File: src/rtl/cordic_host_pkg.sv
// Shared definitions for the CORDIC host front end: FSM state encoding and
// default widths/limits used by the top and the watchdog.
package cordic_host_pkg;

    localparam int DW_DEF      = 13;
    localparam int TIMEOUT_DEF = 64;
    localparam int CW_DEF      = 10;

    typedef enum logic [2:0] {
        IDLE     = 3'd0,
        LOAD_Q   = 3'd1,
        WAIT_RDY = 3'd2,
        READ_AM  = 3'd3,
        READ_PM  = 3'd4,
        HOLD     = 3'd5
    } state_e;

endpackage

File: src/rtl/cordic_host_wdog.sv
// Watchdog for the wait-for-ready phase: a clearable up-counter whose
// terminal-count flag marks the last cycle the host is willing to wait.
module cordic_host_wdog
    import cordic_host_pkg::*;
#(
    parameter int TIMEOUT = TIMEOUT_DEF,
    parameter int CW      = CW_DEF
) (
    input  logic CLK,
    input  logic RESET,
    input  logic clr,
    input  logic inc,
    output logic tc
);

    logic [CW-1:0] cnt_q;
    logic [CW-1:0] cnt_d;

    assign tc = (cnt_q == CW'(TIMEOUT - 1));

    // Saturate at terminal count so a stuck core can never wrap the counter.
    always_comb begin
        cnt_d = cnt_q;
        if (clr) begin
            cnt_d = '0;
        end else if (inc && !tc) begin
            cnt_d = cnt_q + 1'b1;
        end
    end

    always_ff @(posedge CLK or negedge RESET) begin
        if (!RESET) begin
            cnt_q <= '0;
        end else begin
            cnt_q <= cnt_d;
        end
    end

endmodule

File: src/rtl/cordic_host_if.sv
// Host-side front end for the CORDIC core: takes one I/Q sample per handshake,
// writes it to the core as two words, reads back AM/PM and presents the pair.
module cordic_host_if
    import cordic_host_pkg::*;
#(
    parameter int DW      = DW_DEF,
    parameter int TIMEOUT = TIMEOUT_DEF,
    parameter int CW      = CW_DEF
) (
    input  logic          CLK,
    input  logic          RESET,
    input  logic          s_valid,
    output logic          s_ready,
    input  logic [DW-1:0] s_i,
    input  logic [DW-1:0] s_q,
    output logic          m_valid,
    input  logic          m_ready,
    output logic [DW-1:0] m_am,
    output logic [DW-1:0] m_pm,
    output logic          timeout_err,
    output logic [DW-1:0] core_data_in,
    output logic          core_enable,
    output logic          core_in_n_out,
    input  logic [DW-1:0] core_data_out,
    input  logic          core_data_ready
);

    state_e        state_q, state_d;
    logic [DW-1:0] q_hold_q, q_hold_d;
    logic          s_ready_q, s_ready_d;
    logic          m_valid_q, m_valid_d;
    logic [DW-1:0] m_am_q, m_am_d;
    logic [DW-1:0] m_pm_q, m_pm_d;
    logic          timeout_err_q, timeout_err_d;
    logic [DW-1:0] core_data_in_q, core_data_in_d;
    logic          core_enable_q, core_enable_d;
    logic          core_in_n_out_q, core_in_n_out_d;
    logic          wd_clr;
    logic          wd_inc;
    logic          wd_tc;

    cordic_host_wdog #(
        .TIMEOUT (TIMEOUT),
        .CW      (CW)
    ) u_wdog (
        .CLK   (CLK),
        .RESET (RESET),
        .clr   (wd_clr),
        .inc   (wd_inc),
        .tc    (wd_tc)
    );

    // NOTE: every signal gets a default before the case so no path leaves it
    // unassigned; without this the tool infers latches.
    always_comb begin
        state_d         = state_q;
        q_hold_d        = q_hold_q;
        s_ready_d       = 1'b0;
        m_valid_d       = m_valid_q;
        m_am_d          = m_am_q;
        m_pm_d          = m_pm_q;
        timeout_err_d   = timeout_err_q;
        core_data_in_d  = core_data_in_q;
        core_enable_d   = 1'b0;
        core_in_n_out_d = core_in_n_out_q;
        wd_clr          = 1'b0;
        wd_inc          = 1'b0;

        case (state_q)
            IDLE: begin
                if (s_valid && s_ready_q) begin
                    q_hold_d        = s_q;
                    core_data_in_d  = s_i;
                    core_enable_d   = 1'b1;
                    core_in_n_out_d = 1'b1;
                    state_d         = LOAD_Q;
                end else begin
                    s_ready_d = 1'b1;
                end
            end
            LOAD_Q: begin
                core_data_in_d  = q_hold_q;
                core_enable_d   = 1'b1;
                core_in_n_out_d = 1'b1;
                wd_clr          = 1'b1;
                state_d         = WAIT_RDY;
            end
            WAIT_RDY: begin
                wd_inc = 1'b1;
                // A ready core wins over a watchdog expiring in the same cycle.
                if (core_data_ready) begin
                    core_enable_d   = 1'b1;
                    core_in_n_out_d = 1'b0;
                    state_d         = READ_AM;
                end else if (wd_tc) begin
                    timeout_err_d = 1'b1;
                    s_ready_d     = 1'b1;
                    state_d       = IDLE;
                end
            end
            READ_AM: begin
                m_am_d          = core_data_out;
                core_enable_d   = 1'b1;
                core_in_n_out_d = 1'b0;
                state_d         = READ_PM;
            end
            READ_PM: begin
                m_pm_d    = core_data_out;
                m_valid_d = 1'b1;
                state_d   = HOLD;
            end
            HOLD: begin
                if (m_ready) begin
                    m_valid_d = 1'b0;
                    s_ready_d = 1'b1;
                    state_d   = IDLE;
                end
            end
            default: begin
                state_d = IDLE;
            end
        endcase
    end

    // NOTE: sequential state uses non-blocking assignments so every flop
    // samples the pre-edge value of its neighbours.
    always_ff @(posedge CLK or negedge RESET) begin
        if (!RESET) begin
            state_q         <= IDLE;
            q_hold_q        <= '0;
            s_ready_q       <= 1'b0;
            m_valid_q       <= 1'b0;
            m_am_q          <= '0;
            m_pm_q          <= '0;
            timeout_err_q   <= 1'b0;
            core_data_in_q  <= '0;
            core_enable_q   <= 1'b0;
            core_in_n_out_q <= 1'b0;
        end else begin
            state_q         <= state_d;
            q_hold_q        <= q_hold_d;
            s_ready_q       <= s_ready_d;
            m_valid_q       <= m_valid_d;
            m_am_q          <= m_am_d;
            m_pm_q          <= m_pm_d;
            timeout_err_q   <= timeout_err_d;
            core_data_in_q  <= core_data_in_d;
            core_enable_q   <= core_enable_d;
            core_in_n_out_q <= core_in_n_out_d;
        end
    end

    assign s_ready       = s_ready_q;
    assign m_valid       = m_valid_q;
    assign m_am          = m_am_q;
    assign m_pm          = m_pm_q;
    assign timeout_err   = timeout_err_q;
    assign core_data_in  = core_data_in_q;
    assign core_enable   = core_enable_q;
    assign core_in_n_out = core_in_n_out_q;

endmodule

File: config.mk
export PLATFORM = ihp-sg13g2
export DESIGN_NAME = cordic_host_if
export DESIGN_NICKNAME = d
export VERILOG_FILES = /design/src/rtl/cordic_host_pkg.sv /design/src/rtl/cordic_host_wdog.sv /design/src/rtl/cordic_host_if.sv
export SDC_FILE = /design/constraint.sdc
export NUM_CORES = 1
export LEC_CHECK = 0
export CORE_UTILIZATION = 55
export CTS_CLUSTER_DIAMETER = 150
export DETAILED_ROUTE_END_ITERATION = 10
export DONT_BUFFER_PORTS = 1
export GPL_ROUTABILITY_DRIVEN = 0
export PLACE_DENSITY = 0.73
export SYNTH_ARGS = -nofsm -noshare
export SYNTH_HDL_FRONTEND = slang
export SYNTH_SLANG_ARGS = --single-unit
export TNS_END_PERCENT = 10
File: constraint.sdc
create_clock -name CLK -period 1.3 [get_ports CLK]
set_clock_uncertainty 0.2 [all_clocks]
set_input_delay 0.195 -clock CLK [delete_from_list [all_inputs] [get_ports CLK]]
set_output_delay 0.195 -clock CLK [all_outputs]
set_load 0.02 [all_outputs]
File: ihp-sg13g2_excerpts/config.mk
# Excerpt of ihp-sg13g2/config.mk
# A value set with ?= is a default, which the design's own settings replace.
export DONT_USE_CELLS += \
sg13g2_lgcp_1 \
sg13g2_sighold \
sg13g2_slgcp_1 \
sg13g2_dfrbp_2
export MIN_ROUTING_LAYER    ?= Metal2
export MAX_ROUTING_LAYER    ?= Metal5
File: ihp-sg13g2_excerpts/tech.lef
# Excerpt of ihp-sg13g2/lef/sg13g2_tech.lef
LAYER Metal2
  TYPE ROUTING ;
  DIRECTION VERTICAL ;
  PITCH 0.48 ;
  WIDTH 0.20 ;
END Metal2
LAYER Metal3
  TYPE ROUTING ;
  DIRECTION HORIZONTAL ;
  PITCH 0.42 ;
  WIDTH 0.20 ;
END Metal3
LAYER Metal4
  TYPE ROUTING ;
  DIRECTION VERTICAL ;
  PITCH 0.48 ;
  WIDTH 0.20 ;
END Metal4
LAYER Metal5
  TYPE ROUTING ;
  DIRECTION HORIZONTAL ;
  PITCH 0.42 ;
  WIDTH 0.20 ;
END Metal5
# Excerpt of ihp-sg13g2/lef/sg13g2_stdcell.lef
SITE CoreSite
  CLASS CORE ;
  SIZE 0.48 BY 3.78 ;
END CoreSite
File: ihp-sg13g2_excerpts/setRC.tcl
# Excerpt of ihp-sg13g2/setRC.tcl
# Resistance in kohm and capacitance in pF, per um of wire. Final timing uses extracted values instead.
set_layer_rc -layer Metal2 -resistance 2.53519E-03 -capacitance 1.69121E-04
set_layer_rc -layer Metal3 -resistance 1.54329E-03 -capacitance 1.82832E-04
set_layer_rc -layer Metal4 -resistance 6.31424E-04 -capacitance 1.66454E-04
set_layer_rc -layer Metal5 -resistance 6.84051E-04 -capacitance 8.57431E-05
set_wire_rc -signal -resistance 2.07259E-03 -capacitance 1.73072E-04
set_wire_rc -clock -resistance 2.48603E-03 -capacitance 1.44812E-04
File: ihp-sg13g2_excerpts/cells.lib
/* Excerpt of the cell library that the flow read, with its values unchanged. Cells: for some kinds
   of gate, the type with the most total area after synthesis (run 1). Some cells of the worst setup
   path after layout (run 1) are included. Delay tables are given for some arcs of that path, cut to
   the rows and columns near its slews and loads. Where several tables fit an arc's edges, the
   slowest sets its delay; tables that set no delay on this path are left out. Everything else is
   left out. */
/* ihp-sg13g2/lib/sg13g2_stdcell_typ_1p20V_25C.lib */
library (sg13g2_stdcell_typ_1p20V_25C) {
  delay_model : table_lookup;
  capacitive_load_unit (1,pf);
  leakage_power_unit : "1pW";
  time_unit : "1ns";
  voltage_unit : "1V";
  nom_temperature : 25;
  nom_voltage : 1.2;
  operating_conditions (sg13g2_stdcell_typ_1p20V_25C) {
    process : 1;
    temperature : 25;
    voltage : 1.2;
  }
  lu_table_template (TIMING_DELAY_7x7ds1) {
    variable_1 : input_net_transition;
    variable_2 : total_output_net_capacitance;
  }
  cell (sg13g2_dfrbpq_1) {
    area : 48.9888;
    cell_leakage_power : 510.516;
    pin (Q) {
      direction : "output";
      function : "IQ";
      timing () {
        related_pin : "CLK";
        timing_sense : non_unate;
        timing_type : rising_edge;
        cell_rise (TIMING_DELAY_7x7ds1) {
          index_1 ("0.0186, 0.0966, 0.174");
          index_2 ("0.001, 0.0234");
          values ( \
            "0.156312, 0.221556", \
            "0.193883, 0.259702", \
            "0.219552, 0.28525" \
          );
        }
      }
    }
    pin (CLK) {
      direction : "input";
      capacitance : 0.00276968;
    }
    pin (D) {
      direction : "input";
      capacitance : 0.00141962;
    }
    pin (RESET_B) {
      direction : "input";
      capacitance : 0.00508666;
    }
    ff (IQ,IQN) {
      clear : "RESET_B'";
      clocked_on : "CLK";
      next_state : "D";
    }
  }
  cell (sg13g2_mux2_1) {
    area : 18.144;
    cell_leakage_power : 246.339;
    pin (X) {
      direction : "output";
      function : "(!S*A0)+(S*A1)";
      timing () {
        related_pin : "S";
        timing_sense : negative_unate;
        timing_type : combinational;
        when : "(A0 * !A1)";
        cell_rise (TIMING_DELAY_7x7ds1) {
          index_1 ("0.0966, 0.174");
          index_2 ("0.001, 0.0234");
          values ( \
            "0.148863, 0.218209", \
            "0.169573, 0.238893" \
          );
        }
      }
    }
    pin (A0) {
      direction : "input";
      capacitance : 0.00278055;
    }
    pin (A1) {
      direction : "input";
      capacitance : 0.00288461;
    }
    pin (S) {
      direction : "input";
      capacitance : 0.00505031;
    }
  }
  cell (sg13g2_nand3_1) {
    area : 9.072;
    pin (Y) {
      direction : "output";
      function : "!(A*B*C)";
      timing () {
        related_pin : "A";
        timing_sense : negative_unate;
        timing_type : combinational;
        cell_fall (TIMING_DELAY_7x7ds1) {
          index_1 ("0.0186, 0.0966, 0.174");
          index_2 ("0.001, 0.0234, 0.039");
          values ( \
            "0.0439296, 0.180243, 0.273306", \
            "0.0694206, 0.217081, 0.310674", \
            "0.0856332, 0.252329, 0.347774" \
          );
        }
      }
    }
    pin (A) {
      direction : "input";
      capacitance : 0.00287977;
    }
    pin (B) {
      direction : "input";
      capacitance : 0.00300949;
    }
    pin (C) {
      direction : "input";
      capacitance : 0.00297917;
    }
  }
  cell (sg13g2_nand4_1) {
    area : 10.8864;
    pin (Y) {
      direction : "output";
      function : "!(A*B*C*D)";
      timing () {
        related_pin : "D";
        timing_sense : negative_unate;
        timing_type : combinational;
        cell_fall (TIMING_DELAY_7x7ds1) {
          index_1 ("0.0966, 0.174");
          index_2 ("0.001, 0.0234");
          values ( \
            "0.108794, 0.289985", \
            "0.1265, 0.313436" \
          );
        }
      }
    }
    pin (A) {
      direction : "input";
      capacitance : 0.00287103;
    }
    pin (B) {
      direction : "input";
      capacitance : 0.00301034;
    }
    pin (C) {
      direction : "input";
      capacitance : 0.00302907;
    }
    pin (D) {
      direction : "input";
      capacitance : 0.00299934;
    }
  }
  cell (sg13g2_nor4_2) {
    area : 21.7728;
    pin (Y) {
      direction : "output";
      function : "!(A+B+C+D)";
      timing () {
        related_pin : "C";
        timing_sense : negative_unate;
        timing_type : combinational;
        cell_rise (TIMING_DELAY_7x7ds1) {
          index_1 ("0.0966, 0.174");
          index_2 ("0.001, 0.0468");
          values ( \
            "0.115165, 0.392629", \
            "0.13108, 0.416917" \
          );
        }
      }
    }
    pin (A) {
      direction : "input";
      capacitance : 0.00575888;
    }
    pin (B) {
      direction : "input";
      capacitance : 0.00571716;
    }
    pin (C) {
      direction : "input";
      capacitance : 0.00567206;
    }
    pin (D) {
      direction : "input";
      capacitance : 0.00553397;
    }
  }
  cell (sg13g2_o21ai_1) {
    area : 9.072;
    cell_leakage_power : 126.64;
    pin (Y) {
      direction : "output";
      function : "!((A1+A2)*B1)";
    }
    pin (A1) {
      direction : "input";
      capacitance : 0.00337155;
    }
    pin (A2) {
      direction : "input";
      capacitance : 0.0033406;
    }
    pin (B1) {
      direction : "input";
      capacitance : 0.00320963;
    }
  }
}
# Cells and area after synthesis (run 1), for the excerpt's cell types
[synth_cells_by_type]
columns = ["cell", "n", "total_area_um2"]
rows = [
  ["dfrbpq_1", 70, 3429.2],
  ["mux2_1", 68, 1233.8],
  ["o21ai_1", 10, 90.7],
  ["nand3_1", 5, 45.4],
  ["nand4_1", 4, 43.5],
  ["nor4_2", 1, 21.8],
  ["types not in the excerpt (23)", 67, 651.3],
  ["total", 225, 5515.7],
]

# Worst setup path after layout (run 1), arc by arc
# Loads are pin plus wire capacitance. Wire resistance can move a delay away from a plain table lookup.
[layout_launch]
kind = "register -> register"
launch_clock_arrival_ns = 0.3250
[layout_path_arcs]
columns = ["cell", "arc", "edge_in_out", "wire_delay_in_ns", "input_transition_ns", "load_pF", "arc_delay_ns"]
rows = [
  ["dfrbpq_1", "CLK to Q", "rise to rise", 0.0000, 0.0330, 0.0172, 0.2104],
  ["nand3_1", "A to Y", "rise to fall", 0.0001, 0.0777, 0.0177, 0.1714],
  ["nor4_2", "C to Y", "fall to rise", 0.0001, 0.1686, 0.0070, 0.1671],
  ["nand4_1", "D to Y", "rise to fall", 0.0000, 0.1390, 0.0089, 0.1837],
  ["mux2_1", "S to X", "fall to rise", 0.0001, 0.1352, 0.0062, 0.1752],
]
[layout_capture]
arrival_time_ns = 1.2334
required_ns = 1.3054
slack_ns = 0.0720

==> impl.org, run 1 <==
** Run status
- The run finished, with violations left.
- Violated checks :: negative hold slack, max-fanout violations

** Synthesis
- Of the synthesized area, sequential elements account for 0.622.
- By instance count, the leading cell after synthesis is sg13g2_dfrbpq_1.
- In this run, synthesis produced a sequential element count of 70.
- Cell area after technology mapping :: 5520 um2
- The biggest area contributor in the post-synthesis netlist is sg13g2_dfrbpq_1.
- Synth warnings :: 1
- Averaged over all synthesized cells, the footprint is 24.5 um2.
- Top cell type's share of synthesized area :: 0.622
- After synthesis, the netlist uses 29 different library cells.
- After synthesis, the cell types taking the most area are sg13g2_dfrbpq_1 (62%), sg13g2_mux2_1 (22%), sg13g2_o21ai_1 (1.6%).
- After synthesis, the most frequently instantiated cells are sg13g2_dfrbpq_1 (70), sg13g2_mux2_1 (68), sg13g2_o21ai_1 (10).
- Leading register cell type out of synthesis :: sg13g2_dfrbpq_1
- Nets in the synthesized netlist :: 269
- Post-Syn Instances :: 225

** Pwr
- Switching component of the power :: 1.90 mW
- Part of the total power dissipated in sequential elements :: 0.626
- Largest voltage drop on the vdd net :: 0.00795 V
- Cell internal power was estimated by the tool at 6.14 mW.
- The analysis attributes to cell leakage a power of 251 nW.
- Power share of the combinational group :: 0.184
- In this run the power density over the cells is 1190 nW/um2.
- Clock network fraction of design power :: 0.190
- Proportion of total power due to net switching :: 0.236

** STA
- Slew @ Worst Pin :: between 200 and 250 ps
- Final hold slack :: -227 ps
- Count of final max-slew check failures :: 0
- The final-report hold violation count came to 70.
- RSZ-0062 raised after global routing :: true
- For this run, the top clock speed supported by timing is 0.814 GHz.
- Pins over their fanout limit :: 1
- Post-layout min period :: 1230 ps
- Dividing the final minimum period by the clock period gives 0.945.
- Adding up every negative setup slack in the final design gives 0 ps.
- Setup-violating endpoint count in the final report :: 0
- In this run the tightest slew margin relative to its limit is 0.912.

** Clock tree
- The H-tree was split into 4 levels.
- Buffers added to address setup during post-CTS repair amount to 0.
- Cell chosen for the clock root :: sg13g2_buf_4
- Counting every sink on the clock net gives 70.
- The later pin in the worst-skew pair is clocked with a latency of between 300 and 400 ps.
- TritonCTS built the clock tree.
- After clock tree synthesis, the flow added hold-fix buffers numbering 42.
- Number of buffers created by CTS :: 17
- Deepest clock path buffer count :: 2
- Clock-pin slew was measured on the worst setup and hold paths at 30 ps.

** Worst setup path
- Register-to-register setup slack :: just over 70 ps
- The critical path in this run is classified as reg -> reg.
- The startpoint identified for the worst register-to-register timing path is u_wdog.cnt_q[1]$_DFFE_PN0P_.
- Of all nets on the critical path, the largest fanout is 4.
- The number of cells on the worst reg-to-reg path is 4.
- Critical path data arrival time :: 1230 ps
- Data required time of the critical path :: ~1300 ps
- In this run the critical register-to-register path is captured at u_wdog.cnt_q[9]$_DFFE_PN0P_.
- CP startpoint kind :: flip-flop
- The worst setup path is captured at a flip-flop.

** Global route
- The first global-routing pass estimated 15000 um of wire.
- In the global route stage, Metal3 resource usage came out at 0.112.
- Antenna violations before repair :: 0
- Via count of the first global-routing pass :: 2105
- Pin count of the biggest net entering global routing :: 71
- Metal2 routing resource usage after global routing :: 0.204
- In the global route stage, Metal4 resource usage came out at 0.
- In this run the most used layer during global routing was Metal2.
- The total overflow left after global routing is 0.
- In the global route stage, overall resource usage came out at 0.0765.

** Floorplanning
- Horizontal extent of the die :: 135 um
- DIE AREA :: 18300 um2
- In this run the vertical extent of the chip is 135 um.
- Floorplan Core Area :: 9810 um2
- Initial standard-cell utilization of the core :: 0.562
- The floorplan has 26 rows.
- The flow inserted 0 tap cells.
- Number of placed I/O pins :: approximately 90

** Run
- The tool flagged a number of max-cap violations equal to 0.

** Layout
- Share of cells above drive strength 1 :: 0.111
- Fin cells :: 314
- At the end of the flow, the number of nets in the layout was 350.
- The number of antenna diodes in the final layout is 0.
- Synth-to-layout area growth :: 23.0%

** Routing
- After detailed routing, the number of remaining DRC violations is 0.
- The detailed router placed around 2000 vias in this run.
- Sum of routed wire length over all layers :: about 10000 um
- Detail Route Antenna Nets :: 0
- After detailed routing, the average wire length per cell comes to 31.5 um.
- Total iterations of the first detailed-routing run :: 4
- In this run, the number of DRC markers left after iteration 0 of detailed routing was 169.
- In the routed layout, each cell is associated on average with a via count of 6.26.

** Min path
- In this run the worst hold path is classified as in -> async.

** Placed design
- Sum of net half-perimeters after detailed placement :: 6660 um
- Number of placed instances, taps included :: 245
- Count of port buffers added during placement :: 0
-- power by group through the flow --
stage	registers, mW	logic [mW]	clock network [mW]
5_1_grt	5.13	1.63	1.65
2_1_floorplan	4.89	1.16	0
6_report	5.03	1.48	1.53
3_5_place_dp	5.07	1.38	0
3_3_place_gp	5.07	1.35	0
4_1_cts	5.05	1.47	1.55
-- worst max-delay path, stage by stage, from the launching register on --
cell             delay, ps
sg13g2_dfrbpq_1        210
sg13g2_nand3_1         170
sg13g2_nor4_2          170
sg13g2_nand4_1         180
sg13g2_mux2_1          180
-- metrics by stage --
step	power, mW	setup slack (ps)	hold WS, ps	cell area, um2	util
final	8.04	72.0	-227	6780	0.691
after CTS	8.08	63.0	-213	6780	0.691
after floorplan	6.05	69.1	65.8	5520	-
after global placement	6.41	68.6	98.7	5650	0.576
after global routing	8.41	-13.0	-235	6780	0.691
after detailed placement	6.45	75.2	89.4	5650	0.576
-- cell families (layout without fill, tap and decap cells) --
kind of cell | after synthesis | count (layout) | synth area share
AOI/OAI and AO/OA | 23 | 23 | 0.0408
DFF | 70 | 70 | 0.622
muxes | 68 | 68 | 0.224
buffers and inverters | 15 | 104 | 0.0280
and+or+nand+nor | 49 | 49 | 0.0859
-- per-layer routing --
metal / wire [um] / part of all wire
Metal5: 0 / 0
Metal3: 4010 / 0.41
Metal4: 110 / 0.011
Metal2: 5780 / 0.58
-- cell usage in the layout (no fill, tap or decap), types with 7 or more instances in the layout --
master and instances:
sg13g2_nor2_1 7, sg13g2_mux2_1 68, sg13g2_dlygate4sd3_1 42, sg13g2_o21ai_1 10
sg13g2_buf_8 16, sg13g2_nand2_1 7, sg13g2_dfrbpq_1 68, sg13g2_a21oi_1 8
sg13g2_inv_1 15, sg13g2_buf_1 18, sg13g2_buf_2 7
-- how the worst max path moves through the flow --
stage / start / endpoint / slack (ps) / depth (start not counted)
final: u_wdog.cnt_q[1]$_DFFE_PN0P_ / u_wdog.cnt_q[9]$_DFFE_PN0P_ / 70 / 4
after detailed placement: state_q[0]$_DFFE_PN0P_ / core_data_in[8]$_DFFE_PN0P_ / 80 / 6
after floorplan: state_q[2]$_DFFE_PN0P_ / core_data_in[10]$_DFFE_PN0P_ / 70 / 7
after global routing: u_wdog.cnt_q[1]$_DFFE_PN0P_ / u_wdog.cnt_q[6]$_DFFE_PN0P_ / -10 / 5
after global placement: state_q[2]$_DFFE_PN0P_ / core_data_in[8]$_DFFE_PN0P_ / 70 / 6
after CTS: state_q[0]$_DFFE_PN0P_ / core_data_in[0]$_DFFE_PN0P_ / 60 / 6
-- sequential cells by signal, summed over array words and instances (netlist names) --
register	flops
state_q	3
timeout_err	1
m_pm	13
u_wdog.cnt_q	10
core_in_n_out	1
m_am	13
core_enable	1
q_hold_q	13
m_valid	1
core_data_in	13
s_ready	1
-- cell type report --
| class | instances | area [um2] |
|---|---|---|
| clock inverters | 10 | 54.4 |
| inverters | 6 | 34.5 |
| repair buffers | 71 | 938 |
| clock buffers | 17 | 392 |
| flip-flops and latches | 70 | 3430 |
| multi-input cells | 140 | 1930 |
| fillers | 403 | 3030 |
-- timing repair --
item,4_1_cts,5_1_grt
endpoints found under the hold margin,130,70
endpoints found under the setup margin,0,24
gates resized for setup,0,2
Power figures use the tool's default switching activity.
==> inputs of run 2 (changes only) <==
CTS_BUF_LIST = sg13g2_buf_4 sg13g2_buf_8 sg13g2_buf_16   (was not set)
HOLD_SLACK_MARGIN = 0.02   (was not set)
==> impl.org, run 2 (same netlist as run 1, synthesis figures left out) <==
** STA
- The worst slew margin relative to its limit is 0.871 (-0.0404).
- Pins over their fanout limit :: 1 (unchanged)
- Setup repair after global routing could not meet its margin everywhere.
- The final-report hold violation count came to 70 (unchanged).
- Fmax :: 0.819 GHz (+0.57%)
- The max-slew violation count was 0 (unchanged).
- The number of failing setup endpoints in the final timing report was 0 (unchanged).
- The slew at the pin closest to its max-slew limit was 323 ps (+101 ps).
- Post-layout min period :: 1220 ps (-7.00 ps)
- The worst-case hold slack is -356 ps (-129 ps).
- Post-route clock period utilization :: 0.939 (-0.00538)

** Routing
- The number of vias in the routed layout came to 2006 (+2.0%).
- DRC viols :: 0 (unchanged)
- The wire length per cell is 32.3 um (+2.6%).
- The final routed wirelength across all metal layers came to 10300 um (+3.9%).
- Total iterations of the first detailed-routing run :: 4 (unchanged)
- Wire length on Metal4 :: 134 um (+22%)
- The violation count after the first detailed-routing iteration was 144 (-15%).
- Ratio of routed vias to standard cells :: 6.31 (+0.75%)
- Metal2 Wirelength :: 6060 um (+4.9%)
- The residual antenna-violating net count after detailed routing came to 0 (unchanged).
- Metal3 routed wirelength :: 4090 um (+2.0%)

** Worst setup path
- Type of element capturing the critical path :: flip-flop
- The critical path is of the reg -> reg type.
- STA classifies the critical path startpoint as a flip-flop.
- Depth of the worst register-to-register path :: 4 (unchanged)
- Crit Path Max Fanout :: 4 (unchanged)
- Data required time of the critical path :: 1430 ps (+120 ps)
- RR Endpoint :: u_wdog.cnt_q[9]$_DFFE_PN0P_
- In this run the critical register-to-register path is launched from u_wdog.cnt_q[1]$_DFFE_PN0P_.
- The arrival time at the worst endpoint came to 1350 ps (+120 ps).
- The register-to-register setup slack was 80 ps (about the same).

** Floorplanning
- Initial standard-cell utilization of the core :: 0.562 (unchanged)
- DIE AREA :: 18300 um2 (unchanged)
- The floorplan core area came to 9810 um2 (unchanged).
- The die height is 135 um (unchanged).
- Num tapcells :: 0 (unchanged)
- The number of cell rows was 26 (unchanged).
- Number of placed I/O pins :: 88 (unchanged)
- Horizontal extent of the die :: 135 um (unchanged)

** Run
- Max-cap violations :: 0 (unchanged)

** Placed design
- The half-perimeter wire length after detailed placement was 6660 um (unchanged).
- The total placed cells including tap cells came to 245 (unchanged).
- The number of input and output port buffers inserted came to 0 (unchanged).

** Pwr
- The proportion of power drawn by flip-flops and latches is 0.547 (-0.079).
- Largest voltage drop on the vdd net :: 0.0132 V (+66%)
- The combinational power share came to 0.165 (-0.019).
- Cell area power density :: 1280 nW/um2 (+8.3%)
- Switching component of the power :: 2.11 mW (+11%)
- Leakage power summed over all cells :: 240 nW (-4.1%)
- Clock network fraction of design power :: 0.287 (+0.097)
- The switching power share of the total came to 0.229 (-0.00696).
- Design internal power :: 7.10 mW (+16%)

** Clock tree
- Number of buffers created by CTS :: 17 (unchanged)
- The number of buffers between clock root and the deepest sink is 2 (unchanged).
- TritonCTS clock tree :: built
- Count of clock tree sinks :: 70 (unchanged)
- Clock tree synthesis selected as its root buffer the cell sg13g2_buf_4.
- CTS HTree Levels :: 4 (unchanged)
- The worst-skew pair later-pin latency came to 450 ps (+120 ps).
- Clock transition at the registers of the reported paths :: 40 ps (about the same)

** Layout
- The area growth from synthesis to layout is 30.1%.
- Leaving out fill and tap cells, the most frequent cells in the layout are sg13g2_mux2_1 (68), sg13g2_dfrbpq_1 (68), sg13g2_dlygate4sd3_1 (43), sg13g2_buf_1 (20), sg13g2_buf_16 (16).
- The number of standard cells in the final layout excluding fillers was 318 (+1.3%).
- # nets final :: 354 (+1.1%)
- Share of cells above drive strength 1 :: 0.113 (+0.00174)
- The final antenna diode count is 0 (unchanged).
- The number of inserted filler cells in the final layout came to 359 (-11%).

** Global route
- The first-pass GRT wire length was 15600 um (+4.1%).
- Antenna violations before repair :: 0 (unchanged)
- Sum of overflow across all layers after global routing :: 0 (unchanged)
- The global router's overall resource usage came to 0.0794 (+0.00287).
- The number of global-route vias before repair was 2115 (+0.48%).
- Pin count of the biggest net entering global routing :: 71 (unchanged)

** Min path
- Kind of path behind the tightest hold check :: in -> async

** Run status
- Status :: finished with violations
- The final reports fail on negative hold slack, max-fanout violations.
-- run 2: cell types whose count changed in the layout (fill, tap and decap cells not counted), sizes merged --
cell         delta
dlygate4sd3     +1
buf             +3
-- run 2: metal layers --
layer | up-vias | part of all wire | GRT usage
Metal5 | - | 0 | 0
Metal3 | 27 | 0.40 | 0.113
Metal1 | 1047 | - | -
Metal2 | 932 | 0.59 | 0.215
Metal4 | 0 | 0.013 | 0.00129
-- run 2: cell type report --
type	instances	area (um2)	area share
sequential	70	3430	0.478
clock buffer	17	740	0.103
inverter	6	38.1	0.00531
timing repair buffer	75	978	0.136
clock inverter	10	54.4	0.00759
multi-input combinational	140	1930	0.269
-- run 2: critical path: stages (launching register included) --
cell and delay [ps]:
sg13g2_dfrbpq_1 210, sg13g2_nand3_1 170, sg13g2_nor4_2 170, sg13g2_nand4_1 170, sg13g2_mux2_1 180
-- run 2: through the flow --
stage | utilization | cell area (um2) | setup TNS (ps) | total power [mW] | setup slack [ps]
finish | 0.731 | 7180 | 0 | 9.21 | 79.0
global route | 0.731 | 7180 | -75.4 | 9.59 | -38.2
CTS | 0.727 | 7130 | 0 | 9.20 | 40.4
detailed placement | 0.576 | 5650 | 0 | 6.45 | 75.2
global placement | 0.576 | 5650 | 0 | 6.41 | 68.6
floorplan | - | 5520 | 0 | 6.05 | 69.1
-- run 2: worst max-delay path by stage --
stage,from,endpoint,depth (start not counted)
2_1_floorplan,state_q[2]$_DFFE_PN0P_,core_data_in[10]$_DFFE_PN0P_,7
3_3_place_gp,state_q[2]$_DFFE_PN0P_,core_data_in[8]$_DFFE_PN0P_,6
3_5_place_dp,state_q[0]$_DFFE_PN0P_,core_data_in[8]$_DFFE_PN0P_,6
4_1_cts,state_q[0]$_DFFE_PN0P_,core_data_in[4]$_DFFE_PN0P_,6
5_1_grt,u_wdog.cnt_q[1]$_DFFE_PN0P_,u_wdog.cnt_q[4]$_DFFE_PN0P_,4
6_report,u_wdog.cnt_q[1]$_DFFE_PN0P_,u_wdog.cnt_q[9]$_DFFE_PN0P_,4
-- run 2: timing repair --
action / in CTS / in global routing
setup buffers: 0 / 3
resized for setup: 0 / 4
setup endpoints to repair: 0 / 36
hold endpoints to repair: 130 / 71
hold buffers: 42 / 1
-- run 2: power groups by stage --
stage | logic [mW] | registers (mW) | clock network [mW]
2_1_floorplan | 1.16 | 4.89 | 0
3_3_place_gp | 1.35 | 5.07 | 0
3_5_place_dp | 1.38 | 5.07 | 0
4_1_cts | 1.48 | 5.05 | 2.67
5_1_grt | 1.67 | 5.15 | 2.78
6_report | 1.52 | 5.04 | 2.65
==> inputs of run 3 (changes only) <==
--- a/config.mk
+++ b/config.mk
@@ -7,5 +7,5 @@
 export LEC_CHECK = 0
 export CORE_UTILIZATION = 55
-export CTS_BUF_LIST = sg13g2_buf_4 sg13g2_buf_8 sg13g2_buf_16
+export CTS_BUF_LIST = sg13g2_buf_8 sg13g2_buf_16
 export CTS_CLUSTER_DIAMETER = 150
 export DETAILED_ROUTE_END_ITERATION = 10
==> constraint.sdc (replaced) <==
create_clock -name CLK -period 1.3 [get_ports CLK]
set_clock_uncertainty 0.2 [all_clocks]
set_input_delay 0.065 -clock CLK [delete_from_list [all_inputs] [get_ports CLK]]
set_output_delay 0.065 -clock CLK [all_outputs]
set_load 0.02 [all_outputs]
==> impl.org, run 3 (same netlist as run 1, synthesis figures left out) <==
** Run status
- Status :: finished with violations
- Violated checks :: negative hold slack, max-fanout violations

** Clock tree
- The post-CTS setup repair buffer count came to 0 (unchanged).
- Number of buffers created by CTS :: 17 (unchanged)
- The number of buffers between clock root and the deepest sink was 2 (unchanged).
- Cell chosen for the clock root :: sg13g2_buf_8
- The worst-skew pair later-pin latency is 290 ps (-160 ps).
- TritonCTS built the clock tree.
- Clock transition at the registers of the reported paths :: 30 ps (about the same)
- CTS HTree Levels :: 4 (unchanged)
- Count of clock tree sinks :: 70 (unchanged)
- The cts-stage hold buffer count was 42 (unchanged).

** STA
- Fmax :: 0.821 GHz (+0.26%)
- Worst slew slack as a fraction of its limit :: 0.911 (+0.0401)
- The max-fanout violation count came to 1 (unchanged).
- The share of the cycle needed by the critical path after routing was 0.937 (-0.00244).
- RSZ-0062 raised after global routing :: true
- Count of final max-slew check failures :: 0 (unchanged)
- Final hold slack :: -318 ps (+37.7 ps)
- Final count of hold timing violations :: 70 (unchanged)
- Post-layout min period :: 1220 ps (-3.17 ps)
- Setup-violating endpoint count in the final report :: 0 (unchanged)
- Slew @ Worst Pin :: 222 ps (-101 ps)

** Worst setup path
- The register-to-register setup slack was 80 ps (about the same).
- The critical path is of the reg -> reg type.
- The worst register-to-register path begins at state_q[0]$_DFFE_PN0P_.
- Following the worst setup path forward leads to its endpoint at core_data_in[12]$_DFFE_PN0P_.
- The required time of the critical path is 1270 ps (-160 ps).
- The worst register-to-register path ends at core_data_in[12]$_DFFE_PN0P_.
- CP startpoint kind :: flip-flop
- The logic depth of the worst register-to-register path is 6 (+2).
- Critical path data arrival time :: 1190 ps (-160 ps)
- Crit Path Max Fanout :: 8 (+4)
- Type of element capturing the critical path :: flip-flop
- Critical path startpoint :: state_q[0]$_DFFE_PN0P_

** Global route
- Sum of overflow across all layers after global routing :: 0 (unchanged)
- The number of antenna violations at the first check in global routing came to 0 (unchanged).
- Pin count of the biggest net entering global routing :: 71 (unchanged)
- Overall fraction of global-route tracks in use :: 0.0804 (+0.00101)
- The number of global-route vias before repair is 2106 (-0.43%).
- The first-pass GRT wire length came to 15700 um (+0.51%).

** Layout
- Antenna fix cells :: 0 (unchanged)
- # nets final :: 350 (-1.1%)
- Relative to the synthesized area, the layout overhead comes to 29.6%.
- Count of fill cells added during filler insertion :: 361 (+0.56%)
- Share of cells above drive strength 1 :: 0.115 (+0.00144)
- The library cells used most frequently in the layout, excluding fill and tap cells, are sg13g2_mux2_1 (68), sg13g2_dfrbpq_1 (68), sg13g2_dlygate4sd3_1 (42), sg13g2_buf_1 (17), sg13g2_buf_16 (16).
- Post-route standard cell area excluding fillers :: 7150 um2 (-0.40%)
- Fin cells :: 314 (-1.3%)
- Final core occ :: 0.728 (-0.00296)

** Routing
- The number of vias per cell after detailed routing was 6.32 (+0.11%).
- Sum of routed wire length over all layers :: 10300 um (+0.30%)
- The number of search-and-repair iterations in the first detailed-routing pass came to 4 (unchanged).
- Starting DRC count in detailed routing :: 134 (-6.9%)
- Detail Route Antenna Nets :: 0 (unchanged)
- The number of remaining DRC errors was 0 (unchanged).
- The wire length per cell was 32.9 um (+1.6%).
- The number of vias in the routed layout is 1983 (-1.1%).

** Placed design
- The half-perimeter wire length after detailed placement came to 6660 um (unchanged).
- The number of input and output port buffers inserted was 0 (unchanged).
- The placement-stage cell area was 5650 um2 (unchanged).
- The total placed cells including tap cells was 245 (unchanged).

** Pwr
- Design internal power :: 7.06 mW (-0.58%)
- The net switching power of the design was 2.10 mW (-0.29%).
- The switching power share of the total was 0.229 (+0.000505).
- Cell area power density :: 1280 nW/um2 (-0.11%)
- The worst IR drop on VDD came to 0.0140 V (+6.0%).
- The combinational power share came to 0.165 (about the same).
- Part of the total power dissipated in sequential elements :: 0.552 (+0.005)
- The clock share of power was 0.284 (-0.003).
- The reported leakage power was 242 nW (+0.83%).

** Floorplanning
- Floorplan Core Area :: 9810 um2 (unchanged)
- Initial standard-cell utilization of the core :: 0.562 (unchanged)
- Horizontal extent of the die :: 135 um (unchanged)
- The count of inserted tapcells came to 0 (unchanged).
- Standard-cell rows :: 26 (unchanged)
- The number of top-level pins was 88 (unchanged).
- The die area came to 18300 um2 (unchanged).
- Floorplan die height :: 135 um (unchanged)

** Min path
- Kind of path behind the tightest hold check :: in -> async

** Run
- The total of max-cap violations came to 0 (unchanged).
==> run 3: cell types whose count changed in the layout (fill, tap and decap cells not counted) <==
cell and change:
sg13g2_dlygate4sd3_1 -1, sg13g2_buf_4 -1, sg13g2_buf_8 +1, sg13g2_buf_1 -3
==> run 3: per-layer routing <==
layer / wire length [um] / part of all wire / global-route usage
Metal2: 6120 / 0.59 / 0.220
Metal3: 4040 / 0.39 / 0.114
Metal4: 148 / 0.014 / 0
Metal5: 10 / 0.00097 / 0
==> run 3: critical path, stage by stage, from the launching register on <==
cell and delay, ps:
sg13g2_dfrbpq_2 210, sg13g2_nor2_2 80, sg13g2_nand4_1 110, sg13g2_buf_4 120, sg13g2_buf_4 110, sg13g2_mux2_1 150, sg13g2_mux2_1 120
==> run 3: metrics by stage <==
step	worst slack (ps)	total power, mW	setup TNS [ps]	hold WS, ps
final	82.2	9.17	0	-318
after global routing	-8.64	9.53	-15.2	-326
after CTS	51.4	9.16	0	-299
after detailed placement	75.2	6.45	0	-23.8
after global placement	68.6	6.41	0	-31.3
after floorplan	69.1	6.05	0	-39.4
==> run 3: how the worst min path moves through the flow <==
stage                               start                          end  slack [ps]
final                               RESET  u_wdog.cnt_q[2]$_DFFE_PN0P_        -320
after global routing                RESET      q_hold_q[3]$_DFFE_PN0P_        -330
after CTS                           RESET  u_wdog.cnt_q[2]$_DFFE_PN0P_        -300
after detailed placement  core_data_ready       state_q[0]$_DFFE_PN0P_         -20
after global placement    core_data_ready       state_q[0]$_DFFE_PN0P_         -30
after floorplan                     RESET  core_data_in[0]$_DFFE_PN0P_         -40
==> run 3: timing repair <==
| action | 4_1_cts | 5_1_grt |
|---|---|---|
| setup endpoints to repair | 0 | 25 |
| resized for setup | 0 | 4 |
| endpoints found under the hold margin | 130 | 70 |
==> run 3: final cells by class <==
cell class,count,area [um2],area share
clock inverters,10,54.4,0.00762
flip-flops and latches,70,3430,0.480
multi-input cells,140,1930,0.270
inverters,6,38.1,0.00533
repair buffers,71,940,0.132
clock buffers,17,749,0.105
==> run 3: power groups by stage <==
| stage | Sequential [mW] | Combinational (mW) | Clock, mW |
|---|---|---|---|
| final | 5.06 | 1.51 | 2.60 |
| after global routing | 5.16 | 1.65 | 2.72 |
| after CTS | 5.06 | 1.48 | 2.62 |
| after detailed placement | 5.07 | 1.38 | 0 |
| after global placement | 5.07 | 1.35 | 0 |
| after floorplan | 4.89 | 1.16 | 0 |
